**config.mk**
```make
export PLATFORM = ihp-sg13g2
export DESIGN_NAME = hazard_control_unit_flat
export DESIGN_NICKNAME = d
export VERILOG_FILES = /design/src/rtl/hazard_control_unit_pkg.sv /design/src/rtl/hazard_control_unit_if.sv /design/src/rtl/hazard_control_unit_sat.sv /design/src/rtl/hazard_control_unit.sv /design/src/flat_wrapper.sv
export SDC_FILE = /design/constraint.sdc
export NUM_CORES = 1
export LEC_CHECK = 0
export ABC_CLOCK_PERIOD_IN_PS = 1610
export BUFFER_PORTS_ARGS = -buffer_cell sg13g2_buf_2
export CORE_MARGIN = 25
export CORE_UTILIZATION = 40
export DETAILED_ROUTE_END_ITERATION = 7
export HOLD_SLACK_MARGIN = 0.03
export PLACE_DENSITY = 0.71
export SLEW_MARGIN = 25
export SYNTH_ARGS = -nofsm -noshare
export SYNTH_HDL_FRONTEND = slang
export SYNTH_HIERARCHICAL = 1
export SYNTH_SLANG_ARGS = --single-unit
```
**constraint.sdc**
```tcl
create_clock -name clk -period 1.61 [get_ports clk]
set_input_delay 0.2415 -clock clk [delete_from_list [all_inputs] [get_ports clk]]
set_output_delay 0.2415 -clock clk [all_outputs]
set_load 0.02 [all_outputs]
```
**src/rtl/hazard_control_unit_pkg.sv**
```systemverilog
// Shared opcodes, register-address width and memory-handshake state encoding
// for the hazard controller.
package hazard_control_unit_pkg;

    localparam int REG_ADDR_W = 5;

    localparam logic [6:0] OP_LW   = 7'b0000011;
    localparam logic [6:0] OP_SW   = 7'b0100011;
    localparam logic [6:0] OP_BEQ  = 7'b1100011;
    localparam logic [6:0] OP_JAL  = 7'b1101111;
    localparam logic [6:0] OP_JALR = 7'b1100111;

    typedef enum logic {
        M_IDLE = 1'b0,
        M_WAIT = 1'b1
    } mem_state_e;

endpackage

```
**src/rtl/hazard_control_unit_if.sv**
```systemverilog
// Pipeline-side view of the hazard controller: stage opcodes/registers in,
// stall/flush/bubble controls and performance counters out.
interface hazard_control_unit_if
    import hazard_control_unit_pkg::*;
#(
    parameter int REG_ADDR_WIDTH = REG_ADDR_W,
    parameter int CNT_WIDTH      = 16
);
    logic [6:0]                IF_ID_inst_opcode;
    logic [REG_ADDR_WIDTH-1:0] IF_ID_rs1;
    logic [REG_ADDR_WIDTH-1:0] IF_ID_rs2;
    logic [6:0]                ID_EX_inst_opcode;
    logic [REG_ADDR_WIDTH-1:0] ID_EX_rd;
    logic [6:0]                EX_MEM_inst_opcode;
    logic                      branch_taken;
    logic                      dmem_ready;
    logic                      dmem_req;
    logic                      pc_wr_en;
    logic                      IF_ID_wr_en;
    logic                      IF_ID_flush;
    logic                      ID_EX_bubble;
    logic                      EX_MEM_hold;
    logic                      MEM_WB_bubble;
    logic [CNT_WIDTH-1:0]      stall_count;
    logic [CNT_WIDTH-1:0]      flush_count;

    modport master (
        output IF_ID_inst_opcode, IF_ID_rs1, IF_ID_rs2, ID_EX_inst_opcode, ID_EX_rd,
               EX_MEM_inst_opcode, branch_taken, dmem_ready,
        input  dmem_req, pc_wr_en, IF_ID_wr_en, IF_ID_flush, ID_EX_bubble,
               EX_MEM_hold, MEM_WB_bubble, stall_count, flush_count
    );

    modport slave (
        input  IF_ID_inst_opcode, IF_ID_rs1, IF_ID_rs2, ID_EX_inst_opcode, ID_EX_rd,
               EX_MEM_inst_opcode, branch_taken, dmem_ready,
        output dmem_req, pc_wr_en, IF_ID_wr_en, IF_ID_flush, ID_EX_bubble,
               EX_MEM_hold, MEM_WB_bubble, stall_count, flush_count
    );
endinterface

```
**src/rtl/hazard_control_unit_sat.sv**
```systemverilog
// Saturating up-counter: increments on inc, sticks at all-ones.
// Count is visible the edge after the qualifying cycle.
module sat_counter #(
    parameter int CNT_WIDTH = 16
) (
    input  logic                 clk,
    input  logic                 rst_n,
    input  logic                 inc,
    output logic [CNT_WIDTH-1:0] count
);
    logic [CNT_WIDTH-1:0] count_q;
    logic [CNT_WIDTH-1:0] count_d;

    always_comb begin
        count_d = count_q;
        if (inc && (count_q != {CNT_WIDTH{1'b1}})) begin
            count_d = count_q + 1'b1;
        end
    end

    always_ff @(posedge clk or negedge rst_n) begin
        if (!rst_n) begin
            count_q <= '0;
        end else begin
            count_q <= count_d;
        end
    end

    assign count = count_q;
endmodule

```
**src/rtl/hazard_control_unit.sv**
```systemverilog
// Load-use bubble insertion, ID-stage redirect flush and data-memory freeze.
// Controls are combinational from inputs and FSM state; counters lag one edge.
module hazard_control_unit
    import hazard_control_unit_pkg::*;
#(
    parameter int REG_ADDR_WIDTH = REG_ADDR_W,
    parameter int CNT_WIDTH      = 16
) (
    input  logic clk,
    input  logic rst_n,
    hazard_control_unit_if.slave hif
);
    localparam logic [REG_ADDR_WIDTH-1:0] REG_X0 = '0;

    mem_state_e state_q;
    mem_state_e state_d;
    logic       mem_op;
    logic       load_use;
    logic       redirect;
    logic       freeze;

    assign mem_op = (hif.EX_MEM_inst_opcode == OP_LW) || (hif.EX_MEM_inst_opcode == OP_SW);

    // rs2 is compared even for formats without rs2: a spurious bubble is harmless.
    assign load_use = (hif.ID_EX_inst_opcode == OP_LW) && (hif.ID_EX_rd != REG_X0) &&
                      ((hif.ID_EX_rd == hif.IF_ID_rs1) || (hif.ID_EX_rd == hif.IF_ID_rs2));

    assign redirect = ((hif.IF_ID_inst_opcode == OP_BEQ) && hif.branch_taken) ||
                      (hif.IF_ID_inst_opcode == OP_JAL) || (hif.IF_ID_inst_opcode == OP_JALR);

    always_comb begin
        state_d      = state_q;
        hif.dmem_req = 1'b0;
        freeze       = 1'b0;
        case (state_q)
            M_IDLE: begin
                hif.dmem_req = mem_op;
                if (mem_op && !hif.dmem_ready) begin
                    state_d = M_WAIT;
                    freeze  = 1'b1;
                end
            end
            M_WAIT: begin
                hif.dmem_req = 1'b1;
                if (hif.dmem_ready) begin
                    state_d = M_IDLE;
                end else begin
                    freeze = 1'b1;
                end
            end
            default: state_d = M_IDLE;
        endcase
    end

    always_ff @(posedge clk or negedge rst_n) begin
        if (!rst_n) begin
            state_q <= M_IDLE;
        end else begin
            state_q <= state_d;
        end
    end

    always_comb begin
        hif.pc_wr_en      = 1'b1;
        hif.IF_ID_wr_en   = 1'b1;
        hif.IF_ID_flush   = 1'b0;
        hif.ID_EX_bubble  = 1'b0;
        hif.EX_MEM_hold   = 1'b0;
        hif.MEM_WB_bubble = 1'b0;
        if (freeze) begin
            hif.pc_wr_en      = 1'b0;
            hif.IF_ID_wr_en   = 1'b0;
            hif.EX_MEM_hold   = 1'b1;
            hif.MEM_WB_bubble = 1'b1;
        end else if (load_use) begin
            // A taken branch waiting on the load re-resolves after the bubble.
            hif.pc_wr_en     = 1'b0;
            hif.IF_ID_wr_en  = 1'b0;
            hif.ID_EX_bubble = 1'b1;
        end else if (redirect) begin
            hif.IF_ID_flush = 1'b1;
        end
    end

    sat_counter #(.CNT_WIDTH(CNT_WIDTH)) u_stall_cnt (
        .clk   (clk),
        .rst_n (rst_n),
        .inc   (freeze || load_use),
        .count (hif.stall_count)
    );

    sat_counter #(.CNT_WIDTH(CNT_WIDTH)) u_flush_cnt (
        .clk   (clk),
        .rst_n (rst_n),
        .inc   (hif.IF_ID_flush),
        .count (hif.flush_count)
    );
endmodule
```
**src/flat_wrapper.sv**
```systemverilog
// flat-port wrapper written by rule: the top's interface ports become plain ports
module hazard_control_unit_flat import hazard_control_unit_pkg::*;
#(
    parameter int REG_ADDR_WIDTH = REG_ADDR_W,
    parameter int CNT_WIDTH      = 16
)
  (clk, rst_n, hif_IF_ID_inst_opcode, hif_IF_ID_rs1, hif_IF_ID_rs2, hif_ID_EX_inst_opcode, hif_ID_EX_rd, hif_EX_MEM_inst_opcode, hif_branch_taken, hif_dmem_ready, hif_dmem_req, hif_pc_wr_en, hif_IF_ID_wr_en, hif_IF_ID_flush, hif_ID_EX_bubble, hif_EX_MEM_hold, hif_MEM_WB_bubble, hif_stall_count, hif_flush_count);
  hazard_control_unit_if #(.REG_ADDR_WIDTH(REG_ADDR_WIDTH), .CNT_WIDTH(CNT_WIDTH)) hif_i ();
  input  logic clk;
  input  logic rst_n;
  input wire logic [$bits(hif_i.IF_ID_inst_opcode)-1:0] hif_IF_ID_inst_opcode;
  input wire logic [$bits(hif_i.IF_ID_rs1)-1:0] hif_IF_ID_rs1;
  input wire logic [$bits(hif_i.IF_ID_rs2)-1:0] hif_IF_ID_rs2;
  input wire logic [$bits(hif_i.ID_EX_inst_opcode)-1:0] hif_ID_EX_inst_opcode;
  input wire logic [$bits(hif_i.ID_EX_rd)-1:0] hif_ID_EX_rd;
  input wire logic [$bits(hif_i.EX_MEM_inst_opcode)-1:0] hif_EX_MEM_inst_opcode;
  input wire logic [$bits(hif_i.branch_taken)-1:0] hif_branch_taken;
  input wire logic [$bits(hif_i.dmem_ready)-1:0] hif_dmem_ready;
  output wire logic [$bits(hif_i.dmem_req)-1:0] hif_dmem_req;
  output wire logic [$bits(hif_i.pc_wr_en)-1:0] hif_pc_wr_en;
  output wire logic [$bits(hif_i.IF_ID_wr_en)-1:0] hif_IF_ID_wr_en;
  output wire logic [$bits(hif_i.IF_ID_flush)-1:0] hif_IF_ID_flush;
  output wire logic [$bits(hif_i.ID_EX_bubble)-1:0] hif_ID_EX_bubble;
  output wire logic [$bits(hif_i.EX_MEM_hold)-1:0] hif_EX_MEM_hold;
  output wire logic [$bits(hif_i.MEM_WB_bubble)-1:0] hif_MEM_WB_bubble;
  output wire logic [$bits(hif_i.stall_count)-1:0] hif_stall_count;
  output wire logic [$bits(hif_i.flush_count)-1:0] hif_flush_count;
  assign hif_i.IF_ID_inst_opcode = hif_IF_ID_inst_opcode;
  assign hif_i.IF_ID_rs1 = hif_IF_ID_rs1;
  assign hif_i.IF_ID_rs2 = hif_IF_ID_rs2;
  assign hif_i.ID_EX_inst_opcode = hif_ID_EX_inst_opcode;
  assign hif_i.ID_EX_rd = hif_ID_EX_rd;
  assign hif_i.EX_MEM_inst_opcode = hif_EX_MEM_inst_opcode;
  assign hif_i.branch_taken = hif_branch_taken;
  assign hif_i.dmem_ready = hif_dmem_ready;
  assign hif_dmem_req = hif_i.dmem_req;
  assign hif_pc_wr_en = hif_i.pc_wr_en;
  assign hif_IF_ID_wr_en = hif_i.IF_ID_wr_en;
  assign hif_IF_ID_flush = hif_i.IF_ID_flush;
  assign hif_ID_EX_bubble = hif_i.ID_EX_bubble;
  assign hif_EX_MEM_hold = hif_i.EX_MEM_hold;
  assign hif_MEM_WB_bubble = hif_i.MEM_WB_bubble;
  assign hif_stall_count = hif_i.stall_count;
  assign hif_flush_count = hif_i.flush_count;
  hazard_control_unit #(.REG_ADDR_WIDTH(REG_ADDR_WIDTH), .CNT_WIDTH(CNT_WIDTH)) u_core (.clk(clk), .rst_n(rst_n), .hif(hif_i));
endmodule
```
After elaboration in Yosys (flattened, before gate mapping)
Index checks and enable logic that the tools add are counted.
W data, S select, Z words.
{"block": "word_totals", "regBits": 33, "input_bits": 40, "output_inout_bits": 39}
{"block": "op_classes", "addsub": 2, "n_eq_ne": 10, "n_mux": 12, "bitwise": 1, "reduce_logical": 13}
{"operator": "$add A16 B1 Y16 const B", "count": 2}
{"operator": "$ne A16 B16 Y1 const B", "count": 2}
{"operator": "$eq A7 B7 Y1 const B", "count": 3}
{"operator": "$eq A7 B2 Y1 const B", "count": 2}
{"operator": "$eq A5 B5 Y1", "count": 2}
{"operator": "$mux W1", "count": 10}
{"operator": "$eq A7 B6 Y1 const B", "count": 1}
{"operator": "$logic_and A1 B1 Y1", "count": 6}
{"operator": "$logic_or A1 B1 Y1", "count": 5}
{"operator": "$reduce_bool A5 Y1", "count": 1}
{"operator": "$pmux W1 S2", "count": 2}
{"operator": "$logic_not A1 Y1", "count": 1}
{"operator": "$not A1 Y1", "count": 1}

Longest topological paths before layout
Gate-level depths: netlist of the first run.
{"block": "depth", "word_depth": 8, "ltp_mapped": 9, "depth_no_buf": 9}

By module
The synthesis of the first run kept the hierarchy.
{"module": "sat_counter", "n_inst": 2, "cells_per_inst": 68, "area_per_inst_um2": 1320.8, "seq_area_each_um2": 783.8}
{"module": "hazard_control_unit", "n_inst": 1, "cells_per_inst": 38, "area_per_inst_um2": 462.6, "seq_area_each_um2": 49.0}

Least setup slack after synthesis of the first run
Ideal clock, no wire load.
{"block": "synth_path", "path_kind": "input port to flip-flop", "startpoint": "in hif_ID_EX_rd[4]", "endpoint": "reg u_core.u_flush_cnt.count_q[14] (netlist: u_core/u_flush_cnt/count[14])", "setup_ps": 122, "t_arrival_ps": 1591, "t_required_ps": 1488, "setup_slack_ps": -104, "stages": 8, "cell_sequence": "or4_1 -> o21ai_1 -> o21ai_1 -> nor3_2 -> and4_2 -> nand4_1 -> nor2_1 -> mux2_1"}
{"block": "synth_via", "elab_chain_cells": 6, "elab_cells_between_ends": 9, "classes_between": "eq/ne: 2; mux: 2; reduce/logical: 5"}
{"element": "from (decl)", "line_no": "flat_wrapper.sv:15", "source": "input wire logic [$bits(hif_i.ID_EX_rd)-1:0] hif_ID_EX_rd;"}
{"element": "$eq A5 B5 Y1 / $reduce_bool A5 Y1 (equally long branches)", "line_no": "hazard_control_unit.sv:26, hazard_control_unit.sv:25"}
{"element": "$logic_or A1 B1 Y1 / $logic_and A1 B1 Y1 (equally long branches)", "line_no": "hazard_control_unit.sv:26, hazard_control_unit.sv:25"}
{"element": "$logic_and A1 B1 Y1 *", "line_no": "hazard_control_unit.sv:25", "source": "assign load_use = (hif.ID_EX_inst_opcode == OP_LW) && (hif.ID_EX_rd != REG_X0) &&"}
{"element": "$mux W1 *", "line_no": "hazard_control_unit.sv:75", "source": "end else if (load_use) begin"}
{"element": "$mux W1 *", "line_no": "hazard_control_unit.sv:70", "source": "if (freeze) begin"}
{"element": "net hif_IF_ID_flush", "line_no": "flat_wrapper.sv:22", "source": "output wire logic [$bits(hif_i.IF_ID_flush)-1:0] hif_IF_ID_flush;"}
{"element": "$logic_and A1 B1 Y1 *", "line_no": "hazard_control_unit_sat.sv:16", "source": "if (inc && (count_q != {CNT_WIDTH{1'b1}})) begin"}
{"element": "to (signal assigned)", "line_no": "hazard_control_unit_sat.sv:25", "source": "count_q <= count_d;"}
{"element": "to (decl)", "line_no": "hazard_control_unit_sat.sv:11", "source": "logic [CNT_WIDTH-1:0] count_q;"}
The timed path passes the listed nets; every way through them passes the cells marked *.
A chain may end at the register's enable or synchronous reset.

Final worst setup path of the first run
{"block": "layout_path", "startpoint": "in hif_ID_EX_rd[0]", "endpoint": "reg u_core.u_stall_cnt.count_q[14] (netlist: u_core/u_stall_cnt/count[14])"}
{"block": "layout_via", "elab_chain_cells": 5, "elab_cells_between_ends": 8, "classes_between": "eq/ne: 2; reduce/logical: 6"}
{"element": "$eq A5 B5 Y1 / $reduce_bool A5 Y1 (equally long branches)", "line_no": "hazard_control_unit.sv:26, hazard_control_unit.sv:25"}
{"element": "$logic_or A1 B1 Y1 / $logic_and A1 B1 Y1 (equally long branches)", "line_no": "hazard_control_unit.sv:26, hazard_control_unit.sv:25"}
{"element": "$logic_and A1 B1 Y1 *", "line_no": "hazard_control_unit.sv:25"}
{"element": "$logic_or A1 B1 Y1 *", "line_no": "hazard_control_unit.sv:88", "source": ".inc (freeze || load_use),"}
{"element": "$logic_and A1 B1 Y1 *", "line_no": "hazard_control_unit_sat.sv:16"}
{"element": "to (signal assigned)", "line_no": "hazard_control_unit_sat.sv:25"}
{"element": "to (decl)", "line_no": "hazard_control_unit_sat.sv:11"}
Mark *: on every way between the ends. The rest lies on a longest branch, timed or not.

==> flow_metrics.env, run 1 <==
export IMPL_run_status="completed"
export IMPL_clock_pin_slew_on_the_worst_setup_and_hold_paths_ps=40
export IMPL_clock_tree_buffer_depth=2
export IMPL_number_of_buffers_inserted_for_hold_repair_after_clock_tree_synthesis=0
export IMPL_post_synth_main_area_contributors="sg13g2_dfrbpq_1 (52%), sg13g2_xor2_1 (7.5%), sg13g2_a21oi_1 (5.8%)"
export IMPL_placed_area_um2=3890
export IMPL_num_antenna_cells=0
export IMPL_routed_top_layer="Metal4"
export IMPL_mapped_cell_area_um2=3100
export IMPL_netlist_top_cell_by_area="sg13g2_dfrbpq_1"
export IMPL_clk_latency_ps=220
export IMPL_layout_worst_path_cycle_share_pct=90.6
export IMPL_worst_r2r_startpoint="u_core/state_q$_DFF_PN0_"
export IMPL_layout_nets=316
export IMPL_grt_first_pass_wirelength_um=10700
export IMPL_postSynth_topFlopCell="sg13g2_dfrbpq_1"
export IMPL_power_total_mw=1.73
export IMPL_worst_ep_arrival_time_ps=1570
export IMPL_slew_viol_final=0
export IMPL_post_cts_setup_buffer_count=0
export IMPL_dr_vias=1483
export IMPL_drive_gt1_share_pct=34.2
export IMPL_antenna_violating_nets_remaining=0
export IMPL_cells_after_synthesis=174
export IMPL_antenna_found_initial=0
export IMPL_filler_cell_count=416
export IMPL_via_count_of_the_first_global_routing_pass=1558
export IMPL_fin_cells=281
export IMPL_num_rows=22
export IMPL_critPathKind="primary input to flop"
export IMPL_globalRoute_totalOverflow=0
export IMPL_postLayoutCellArea_um2=4060
export IMPL_r2r_end="u_core/u_flush_cnt/count[14]$_DFFE_PN0P_"
export IMPL_cp_end_kind="flop"
export IMPL_route_layer_metal2_wl_um=4210
export IMPL_timing_fmax_ghz=0.686
export IMPL_power_per_cell_area_nw_per_um2=426
export IMPL_clock_skew_ps=4.03
export IMPL_core_um2=7260
export IMPL_cts_buffers_inserted=9
export IMPL_place_port_buffers=77
export IMPL_pre_cts_ws_ps=-99.6
export IMPL_grtUsageTotal_pct=5.01
export IMPL_finalWorstPathRequiredPeriod_ps=1460
export IMPL_tritoncts="done"
export IMPL_finalSetupViolCount=0
export IMPL_fp_dieArea_um2=19100
export IMPL_htree_num_levels=3
export IMPL_yosys_register_bits=33
export IMPL_placed_cells=265
export IMPL_grt_start_max_net_pins=9
export IMPL_syn_mean_instance_area_um2=17.8
export IMPL_rrSetupSlack_ps=260
export IMPL_ys_seq_area_share_pct=52.1
export IMPL_fin_hold_ws_ps=247
export IMPL_worstSetupStartpointType="primary input"
export IMPL_timing_final_hold_violations=0
export IMPL_hold_class="primary input to async pin"
export IMPL_worst_max_slew_pin_slew_ps=214
export IMPL_cts_sink_count=33
export IMPL_initial_core_util_pct=42.7
export IMPL_timing_reg2reg_worst_path_depth=8
export IMPL_crit_fanout=3
export IMPL_n_tap_cell=0
export IMPL_totalNegativeSetupSlack_ps=0
export IMPL_area_growth_synth_to_final_pct=30.7
export IMPL_route_detailed_vias_per_inst=5.28
export IMPL_yosys_cell_types_count=27
export IMPL_max_ir_drop_vdd_mv=2.34
export IMPL_rsz0062_at_grt="false"
export IMPL_design_portCount=79
export IMPL_worstPathRequired_ps=1720
export IMPL_max_slew_margin_pct=91.5
export IMPL_first_pass_iters=4
export IMPL_dieWidth_um=138
export IMPL_detail_route_iter0_violations=65
export IMPL_root_buffer="sg13g2_buf_4"
export IMPL_synth_top_area_share_pct=52.1
export IMPL_last_weighted_congestion_value_of_the_routability_driven_placer=0.536
export IMPL_detail_route_wl_per_cell_um=24.7
export IMPL_detailedPlacementHpwl_um=5710
export IMPL_maxCapViolCount=0
export IMPL_leakagePower_nw=219
export IMPL_post_cts_resize_count=0
export IMPL_mapped_nets=214
export IMPL_route_metal4_wl_um=61
export IMPL_number_of_max_fanout_violations_in_the_final_report=0
export IMPL_route_final_wire_length_um=6950
export IMPL_dr_wl_metal3_um=2680
export IMPL_drcViolationCount=0
export IMPL_die_boundary_height_um=138
export IMPL_synth_warnings=6
export IMPL_post_route_util_pct=55.9
export IMPL_postLayoutSetupSlackWorst_ps=151
critical path: stages:
cell	delay, ps
sg13g2_buf_2	70
sg13g2_xor2_1	110
sg13g2_nor3_2	110
sg13g2_a22oi_1	100
sg13g2_o21ai_1	210
sg13g2_and4_2	250
sg13g2_nand4_1	150
sg13g2_nor2_1	140
sg13g2_mux2_1	180
how the worst max path moves through the flow:
stage	from	end	slack, ps
after floorplan	hif_ID_EX_rd[4]	u_core/u_flush_cnt/count[14]$_DFFE_PN0P_	-80
after global placement	hif_ID_EX_rd[0]	u_core/u_flush_cnt/count[14]$_DFFE_PN0P_	-100
after detailed placement	hif_ID_EX_rd[0]	u_core/u_stall_cnt/count[14]$_DFFE_PN0P_	-100
after CTS	hif_ID_EX_rd[0]	u_core/u_stall_cnt/count[14]$_DFFE_PN0P_	120
after global routing	hif_ID_EX_rd[0]	u_core/u_stall_cnt/count[14]$_DFFE_PN0P_	9
final	hif_ID_EX_rd[0]	u_core/u_stall_cnt/count[14]$_DFFE_PN0P_	150
layout by cell type, fill, tap and decap left out, types with 2 or more instances in the layout:
master and n:
sg13g2_a21o_1 2, sg13g2_a21oi_1 20, sg13g2_a22oi_1 3, sg13g2_and2_1 11
sg13g2_and2_2 2, sg13g2_and3_1 4, sg13g2_and4_1 6, sg13g2_and4_2 4
sg13g2_buf_1 18, sg13g2_buf_2 77, sg13g2_buf_4 9, sg13g2_dfrbpq_1 33
sg13g2_inv_1 13, sg13g2_mux2_1 4, sg13g2_nand2_1 6, sg13g2_nand2b_1 4
sg13g2_nand3_1 2, sg13g2_nand4_1 9, sg13g2_nor2_1 22, sg13g2_nor2b_1 3
sg13g2_nor3_2 3, sg13g2_o21ai_1 2, sg13g2_or2_1 4, sg13g2_xor2_1 16
logic make-up after synthesis:
group | share of synthesized area (%)
AOI/OAI and AO/OA | 8.30
xor gates and xnor gates | 7.48
buffers and inverters | 2.45
DFF | 52.1
muxes | 2.34
and+or+nand+nor | 27.4
synthesized netlist by cell type, types with 2 or more instances:
cell	instances
sg13g2_a21o_1	2
sg13g2_mux2_1	4
sg13g2_nor3_2	3
sg13g2_inv_1	6
sg13g2_and4_2	4
sg13g2_nand3_1	2
sg13g2_nand4_1	9
sg13g2_or2_1	4
sg13g2_and4_1	6
sg13g2_nor2b_1	3
sg13g2_buf_1	2
sg13g2_nor2_1	22
sg13g2_and3_1	4
sg13g2_dfrbpq_1	33
sg13g2_nand2_1	6
sg13g2_xor2_1	16
sg13g2_a22oi_1	3
sg13g2_o21ai_1	2
sg13g2_and2_1	11
sg13g2_a21oi_1	20
sg13g2_and2_2	2
sg13g2_nand2b_1	4
sg13g2_buf_4	2
power by group:
group          switching (mW)  total [mW]  internal [mW]
Combinational          0.0728       0.140         0.0677
Sequential             0.0248        1.17           1.15
Clock                   0.199       0.417          0.217
per-layer routing:
layer	vias up	global-route usage [%]
Metal4	0	0.140
Metal5	-	0
Metal1	845	-
Metal2	626	13.2
Metal3	12	7.35
state kept, by name, indices dropped and copies added, names as in the netlist:
signal and cells:
u_core/u_flush_cnt/count 16, u_core/u_stall_cnt/count 16, u_core/state_q 1
layout make-up:
class	count	area (um^2)	share of cell area (%)
Sequential cell	33	1620	39.8
Multi-Input combinational cell	131	1410	34.8
Timing Repair Buffer	95	829	20.4
Clock buffer	9	131	3.22
Clock inverter	7	38.1	0.939
Inverter	6	32.7	0.805
Note: power is estimated with default switching activity, not from simulation.
==> run 2: changes to the inputs <==
--- a/config.mk
+++ b/config.mk
@@ -8,10 +8,10 @@
 export ABC_CLOCK_PERIOD_IN_PS = 1610
 export BUFFER_PORTS_ARGS = -buffer_cell sg13g2_buf_2
 export CORE_MARGIN = 25
-export CORE_UTILIZATION = 40
+export CORE_UTILIZATION = 44
 export DETAILED_ROUTE_END_ITERATION = 7
 export HOLD_SLACK_MARGIN = 0.03
-export PLACE_DENSITY = 0.71
+export PLACE_DENSITY = 0.77
 export SLEW_MARGIN = 25
 export SYNTH_ARGS = -nofsm -noshare
 export SYNTH_HDL_FRONTEND = slang
==> run 2 against run 1 <==
Compared with the run above: clock power about the same; final area up 0.67%; non-clock buffer count up 1; core utilization up 5.8 points; global-route usage up 0.49 points; final cell count up 0.36%.
==> flow_metrics.env, run 2 (synthesis gave the netlist of run 1 again) <==
export IMPL_cts_buffers_inserted=9
export IMPL_max_slew_margin_pct=90.8
export IMPL_core_um2=6630
export IMPL_globalRoute_totalOverflow=0
export IMPL_detailedPlacementHpwl_um=5840
export IMPL_place_port_buffers=77
export IMPL_detail_route_iter0_violations=88
export IMPL_fp_dieArea_um2=18000
export IMPL_power_per_cell_area_nw_per_um2=423
export IMPL_placed_area_um2=3920
export IMPL_grt_start_max_net_pins=9
export IMPL_clock_skew_ps=3.18
export IMPL_worst_ep_arrival_time_ps=1570
export IMPL_worst_max_slew_pin_slew_ps=231
export IMPL_max_ir_drop_vdd_mv=3.30
export IMPL_worstPathRequired_ps=1710
export IMPL_r2r_end="u_core/u_flush_cnt/count[14]$_DFFE_PN0P_"
export IMPL_totalNegativeSetupSlack_ps=0
export IMPL_worstSetupStartpointType="primary input"
export IMPL_route_final_wire_length_um=7010
export IMPL_hold_class="primary input to async pin"
export IMPL_number_of_max_fanout_violations_in_the_final_report=0
export IMPL_htree_num_levels=3
export IMPL_drive_gt1_share_pct=35.5
export IMPL_n_tap_cell=0
export IMPL_cts_sink_count=33
export IMPL_num_antenna_cells=0
export IMPL_num_rows=21
export IMPL_slew_viol_final=0
export IMPL_design_portCount=79
export IMPL_dr_vias=1528
export IMPL_tritoncts="done"
export IMPL_layout_worst_path_cycle_share_pct=91.3
export IMPL_pre_cts_ws_ps=-91.7
export IMPL_grtUsageTotal_pct=5.51
export IMPL_timing_fmax_ghz=0.680
export IMPL_area_growth_synth_to_final_pct=31.6
export IMPL_via_count_of_the_first_global_routing_pass=1635
export IMPL_grt_first_pass_wirelength_um=10800
export IMPL_run_status="completed"
export IMPL_leakagePower_nw=183
export IMPL_crit_fanout=3
export IMPL_timing_final_hold_violations=0
export IMPL_timing_reg2reg_worst_path_depth=9
export IMPL_maxCapViolCount=0
export IMPL_rsz0062_at_grt="false"
export IMPL_antenna_found_initial=0
export IMPL_detail_route_wl_per_cell_um=24.9
export IMPL_postLayoutSetupSlackWorst_ps=140
export IMPL_die_boundary_height_um=134
export IMPL_route_detailed_vias_per_inst=5.42
export IMPL_initial_core_util_pct=46.8
export IMPL_last_weighted_congestion_value_of_the_routability_driven_placer=0.579
export IMPL_rrSetupSlack_ps=260
export IMPL_root_buffer="sg13g2_buf_4"
export IMPL_clock_pin_slew_on_the_worst_setup_and_hold_paths_ps=40
export IMPL_finalSetupViolCount=0
export IMPL_worst_r2r_startpoint="u_core/state_q$_DFF_PN0_"
export IMPL_layout_nets=317
export IMPL_postLayoutCellArea_um2=4090
export IMPL_dieWidth_um=134
export IMPL_cp_end_kind="flop"
export IMPL_antenna_violating_nets_remaining=0
export IMPL_clk_latency_ps=220
export IMPL_fin_cells=282
export IMPL_leading_cell_type_in_the_layout_fill_and_taps_excluded="sg13g2_buf_2"
export IMPL_finalWorstPathRequiredPeriod_ps=1470
export IMPL_clock_tree_buffer_depth=2
export IMPL_placed_cells=266
export IMPL_drcViolationCount=0
export IMPL_critPathKind="primary input to flop"
export IMPL_layout_cells_most_common_list="sg13g2_buf_2 (79), sg13g2_dfrbpq_1 (33), sg13g2_nor2_1 (22), sg13g2_a21oi_1 (20)"
export IMPL_first_pass_iters=4
run 2: routing by layer:
metal | track usage [%] | wire [um] | up-vias
Metal1 | - | - | 849
Metal2 | 12.9 | 3560 | 672
Metal3 | 9.51 | 3420 | 7
Metal4 | 0 | 34 | 0
Metal5 | 0 | 0 | -
run 2: power by group:
part | internal (mW) | switching (mW)
Clock | 0.217 | 0.199
Combinational | 0.0695 | 0.0740
Sequential | 1.15 | 0.0243
run 2: through the flow:
stage | utilization (%) | hold WS [ps] | power, mW
6_report | 61.6 | 220 | 1.73
5_1_grt | 61.6 | 203 | 1.80
4_1_cts | 61.6 | 217 | 1.74
3_5_place_dp | 59.1 | 286 | 1.33
3_3_place_gp | 59.1 | 285 | 1.32
2_1_floorplan | - | 330 | 1.24
run 2: critical path: stages:
cell and delay [ps]:
sg13g2_buf_2 80, sg13g2_or4_1 200, sg13g2_o21ai_1 130, sg13g2_o21ai_1 110
sg13g2_buf_2 100, sg13g2_nor3_2 80, sg13g2_and4_2 190, sg13g2_nand4_1 140
sg13g2_nor2_1 120, sg13g2_mux2_1 180
run 2: layout make-up:
cell class                      count  area, um^2
Clock buffer                        9         131
Timing Repair Buffer               96         856
Sequential cell                    33        1620
Clock inverter                      7        38.1
Multi-Input combinational cell    131        1410
Inverter                            6        32.7
Fill cell                         356        2540
run 2: worst max-delay path by stage:
stage          slack [ps]                                       end            start  cells past startpoint
2_1_floorplan         -80  u_core/u_flush_cnt/count[14]$_DFFE_PN0P_  hif_ID_EX_rd[4]                      8
3_3_place_gp          -70  u_core/u_flush_cnt/count[14]$_DFFE_PN0P_  hif_ID_EX_rd[0]                     10
3_5_place_dp          -90  u_core/u_flush_cnt/count[14]$_DFFE_PN0P_  hif_ID_EX_rd[0]                     10
4_1_cts               130  u_core/u_flush_cnt/count[14]$_DFFE_PN0P_  hif_ID_EX_rd[0]                     10
5_1_grt                10   u_core/u_flush_cnt/count[6]$_DFFE_PN0P_  hif_ID_EX_rd[4]                     13
6_report              140  u_core/u_flush_cnt/count[14]$_DFFE_PN0P_  hif_ID_EX_rd[0]                     10
run 2: repair_timing:
item                                    4_1_cts  5_1_grt
endpoints found under the setup margin        0        1
endpoints found under the hold margin         0        0
hold buffers                                  0        0
resized for setup                             0        1
setup buffers                                 0        0
==> run 3: changes to the inputs <==
--- a/config.mk
+++ b/config.mk
@@ -10,7 +10,6 @@
 export CORE_MARGIN = 25
 export CORE_UTILIZATION = 44
 export DETAILED_ROUTE_END_ITERATION = 7
-export HOLD_SLACK_MARGIN = 0.03
 export PLACE_DENSITY = 0.77
 export SLEW_MARGIN = 25
 export SYNTH_ARGS = -nofsm -noshare
==> constraint.sdc (replaced) <==
create_clock -name clk -period 1.61 [get_ports clk]
set_input_delay 0.0805 -clock clk [delete_from_list [all_inputs] [get_ports clk]]
set_output_delay 0.0805 -clock clk [all_outputs]
set_load 0.02 [all_outputs]
==> run 3 against run 2 <==
Compared with the run above: total power down 0.26%; global-route usage decreased by 0.068 points; clock power about the same; sequential power is essentially flat; non-clock buffer count decreased by 9; critical path type is now flop to flop; sequential cell count unchanged; via count down 4.8%; clock skew about the same; critical path depth decreased by 2; final area shrank 2.1%.
==> flow_metrics.env, run 3 (synthesis gave the netlist of run 1 again) <==
export IMPL_drive_gt1_share_pct=35.2
export IMPL_cts_buffers_inserted=9
export IMPL_route_detailed_vias_per_inst=5.33
export IMPL_worstPathRequired_ps=1710
export IMPL_antenna_found_initial=0
export IMPL_maxCapViolCount=0
export IMPL_worst_max_slew_pin_slew_ps=225
export IMPL_cts_sink_count=33
export IMPL_last_weighted_congestion_value_of_the_routability_driven_placer=0.508
export IMPL_clock_pin_slew_on_the_worst_setup_and_hold_paths_ps=40
export IMPL_grtUsageTotal_pct=5.44
export IMPL_htree_num_levels=3
export IMPL_initial_core_util_pct=46.8
export IMPL_dr_wl_metal3_um=2500
export IMPL_timing_fmax_ghz=0.714
export IMPL_die_boundary_height_um=134
export IMPL_via_count_of_the_first_global_routing_pass=1487
export IMPL_clock_skew_ps=3.12
export IMPL_post_cts_setup_buffer_count=0
export IMPL_power_per_cell_area_nw_per_um2=431
export IMPL_max_slew_margin_pct=91.0
export IMPL_timing_final_hold_violations=0
export IMPL_clk_latency_ps=220
export IMPL_drcViolationCount=0
export IMPL_finalSetupViolCount=0
export IMPL_grt_first_pass_wirelength_um=10400
export IMPL_num_rows=21
export IMPL_number_of_max_fanout_violations_in_the_final_report=0
export IMPL_totalNegativeSetupSlack_ps=0
export IMPL_max_ir_drop_vdd_mv=3.81
export IMPL_run_status="completed"
export IMPL_antenna_violating_nets_remaining=0
export IMPL_layout_worst_path_cycle_share_pct=86.9
export IMPL_power_total_mw=1.73
export IMPL_r2r_end="u_core/u_flush_cnt/count[14]$_DFFE_PN0P_"
export IMPL_leading_cell_type_in_the_layout_fill_and_taps_excluded="sg13g2_buf_2"
export IMPL_number_of_buffers_inserted_for_hold_repair_after_clock_tree_synthesis=0
export IMPL_fp_dieArea_um2=18000
export IMPL_route_layer_metal2_wl_um=4400
export IMPL_route_final_wire_length_um=6960
export IMPL_leakagePower_nw=181
export IMPL_rsz0062_at_grt="false"
export IMPL_detail_route_wl_per_cell_um=25.5
export IMPL_root_buffer="sg13g2_buf_4"
export IMPL_rrSetupSlack_ps=210
export IMPL_layout_nets=308
export IMPL_detailedPlacementHpwl_um=5890
export IMPL_core_um2=6630
export IMPL_detail_route_iter0_violations=99
export IMPL_n_tap_cell=0
export IMPL_critPathKind="flop to flop"
export IMPL_area_growth_synth_to_final_pct=28.9
export IMPL_dieWidth_um=134
export IMPL_first_pass_iters=4
export IMPL_layout_cells_most_common_list="sg13g2_buf_2 (77), sg13g2_dfrbpq_1 (33), sg13g2_nor2_1 (22), sg13g2_a21oi_1 (20), sg13g2_xor2_1 (16)"
export IMPL_place_port_buffers=77
export IMPL_slew_viol_final=0
export IMPL_dr_vias=1454
export IMPL_worst_r2r_startpoint="u_core/state_q$_DFF_PN0_"
export IMPL_design_portCount=79
export IMPL_clock_tree_buffer_depth=2
export IMPL_grt_start_max_net_pins=9
export IMPL_worstSetupStartpointType="flop"
export IMPL_num_antenna_cells=0
export IMPL_cp_end_kind="flop"
export IMPL_finalWorstPathRequiredPeriod_ps=1400
export IMPL_globalRoute_totalOverflow=0
export IMPL_tritoncts="done"
export IMPL_crit_fanout=4
export IMPL_post_cts_resize_count=0
export IMPL_post_route_util_pct=60.3
export IMPL_timing_reg2reg_worst_path_depth=8
export IMPL_worst_ep_arrival_time_ps=1500
export IMPL_route_metal4_wl_um=59
export IMPL_hold_class="primary input to async pin"
## run 3: layer usage
| metal | track usage [%] | vias up | part of all wire [%] |
|---|---|---|---|
| Metal5 | 0 | - | 0 |
| Metal4 | 0 | 0 | 0.85 |
| Metal2 | 15.4 | 609 | 63 |
| Metal1 | - | 829 | - |
| Metal3 | 7.32 | 16 | 36 |
## run 3: how the worst max path moves through the flow
| stage | start | end | cells past startpoint | slack, ps |
|---|---|---|---|---|
| after global routing | u_core/state_q$_DFF_PN0_ | u_core/u_flush_cnt/count[14]$_DFFE_PN0P_ | 8 | 60 |
| after global placement | hif_ID_EX_rd[4] | u_core/u_flush_cnt/count[14]$_DFFE_PN0P_ | 9 | 60 |
| after detailed placement | hif_ID_EX_inst_opcode[2] | u_core/u_stall_cnt/count[13]$_DFFE_PN0P_ | 9 | 30 |
| after CTS | u_core/state_q$_DFF_PN0_ | u_core/u_flush_cnt/count[13]$_DFFE_PN0P_ | 8 | 210 |
| final | u_core/state_q$_DFF_PN0_ | u_core/u_flush_cnt/count[14]$_DFFE_PN0P_ | 8 | 210 |
| after floorplan | hif_ID_EX_rd[4] | u_core/u_flush_cnt/count[14]$_DFFE_PN0P_ | 8 | 60 |
## run 3: cell type report
type | count | area [um^2]
clock buffer | 9 | 131
clock inverter | 7 | 38.1
fill | 374 | 2630
inverter | 6 | 32.7
multi-input combinational | 131 | 1410
sequential | 33 | 1620
timing repair buffer | 87 | 771
## run 3: worst max-delay path, stage by stage, from the launching register on
cell             delay, ps
sg13g2_dfrbpq_1        170
sg13g2_a21oi_1          90
sg13g2_or2_1           110
sg13g2_o21ai_1         120
sg13g2_nor3_2          120
sg13g2_and4_2          220
sg13g2_nand4_1         150
sg13g2_nor2_1          120
sg13g2_mux2_1          180
## run 3: report_power, final
| part | internal (mW) | total, mW | switching [mW] |
|---|---|---|---|
| logic | 0.0657 | 0.138 | 0.0724 |
| registers | 1.15 | 1.17 | 0.0244 |
| clock network | 0.218 | 0.417 | 0.200 |
## run 3: through the flow
stage | instances | setup slack, ps | hold slack (ps) | cell area [um^2]
6_report | 273 | 210 | 84.9 | 4000
5_1_grt | 273 | 60.9 | 78.8 | 4000
4_1_cts | 273 | 214 | 79.6 | 4000
3_5_place_dp | 257 | 31.9 | 290 | 3830
3_3_place_gp | 257 | 56.6 | 290 | 3830
2_1_floorplan | 174 | 57.2 | 178 | 3100
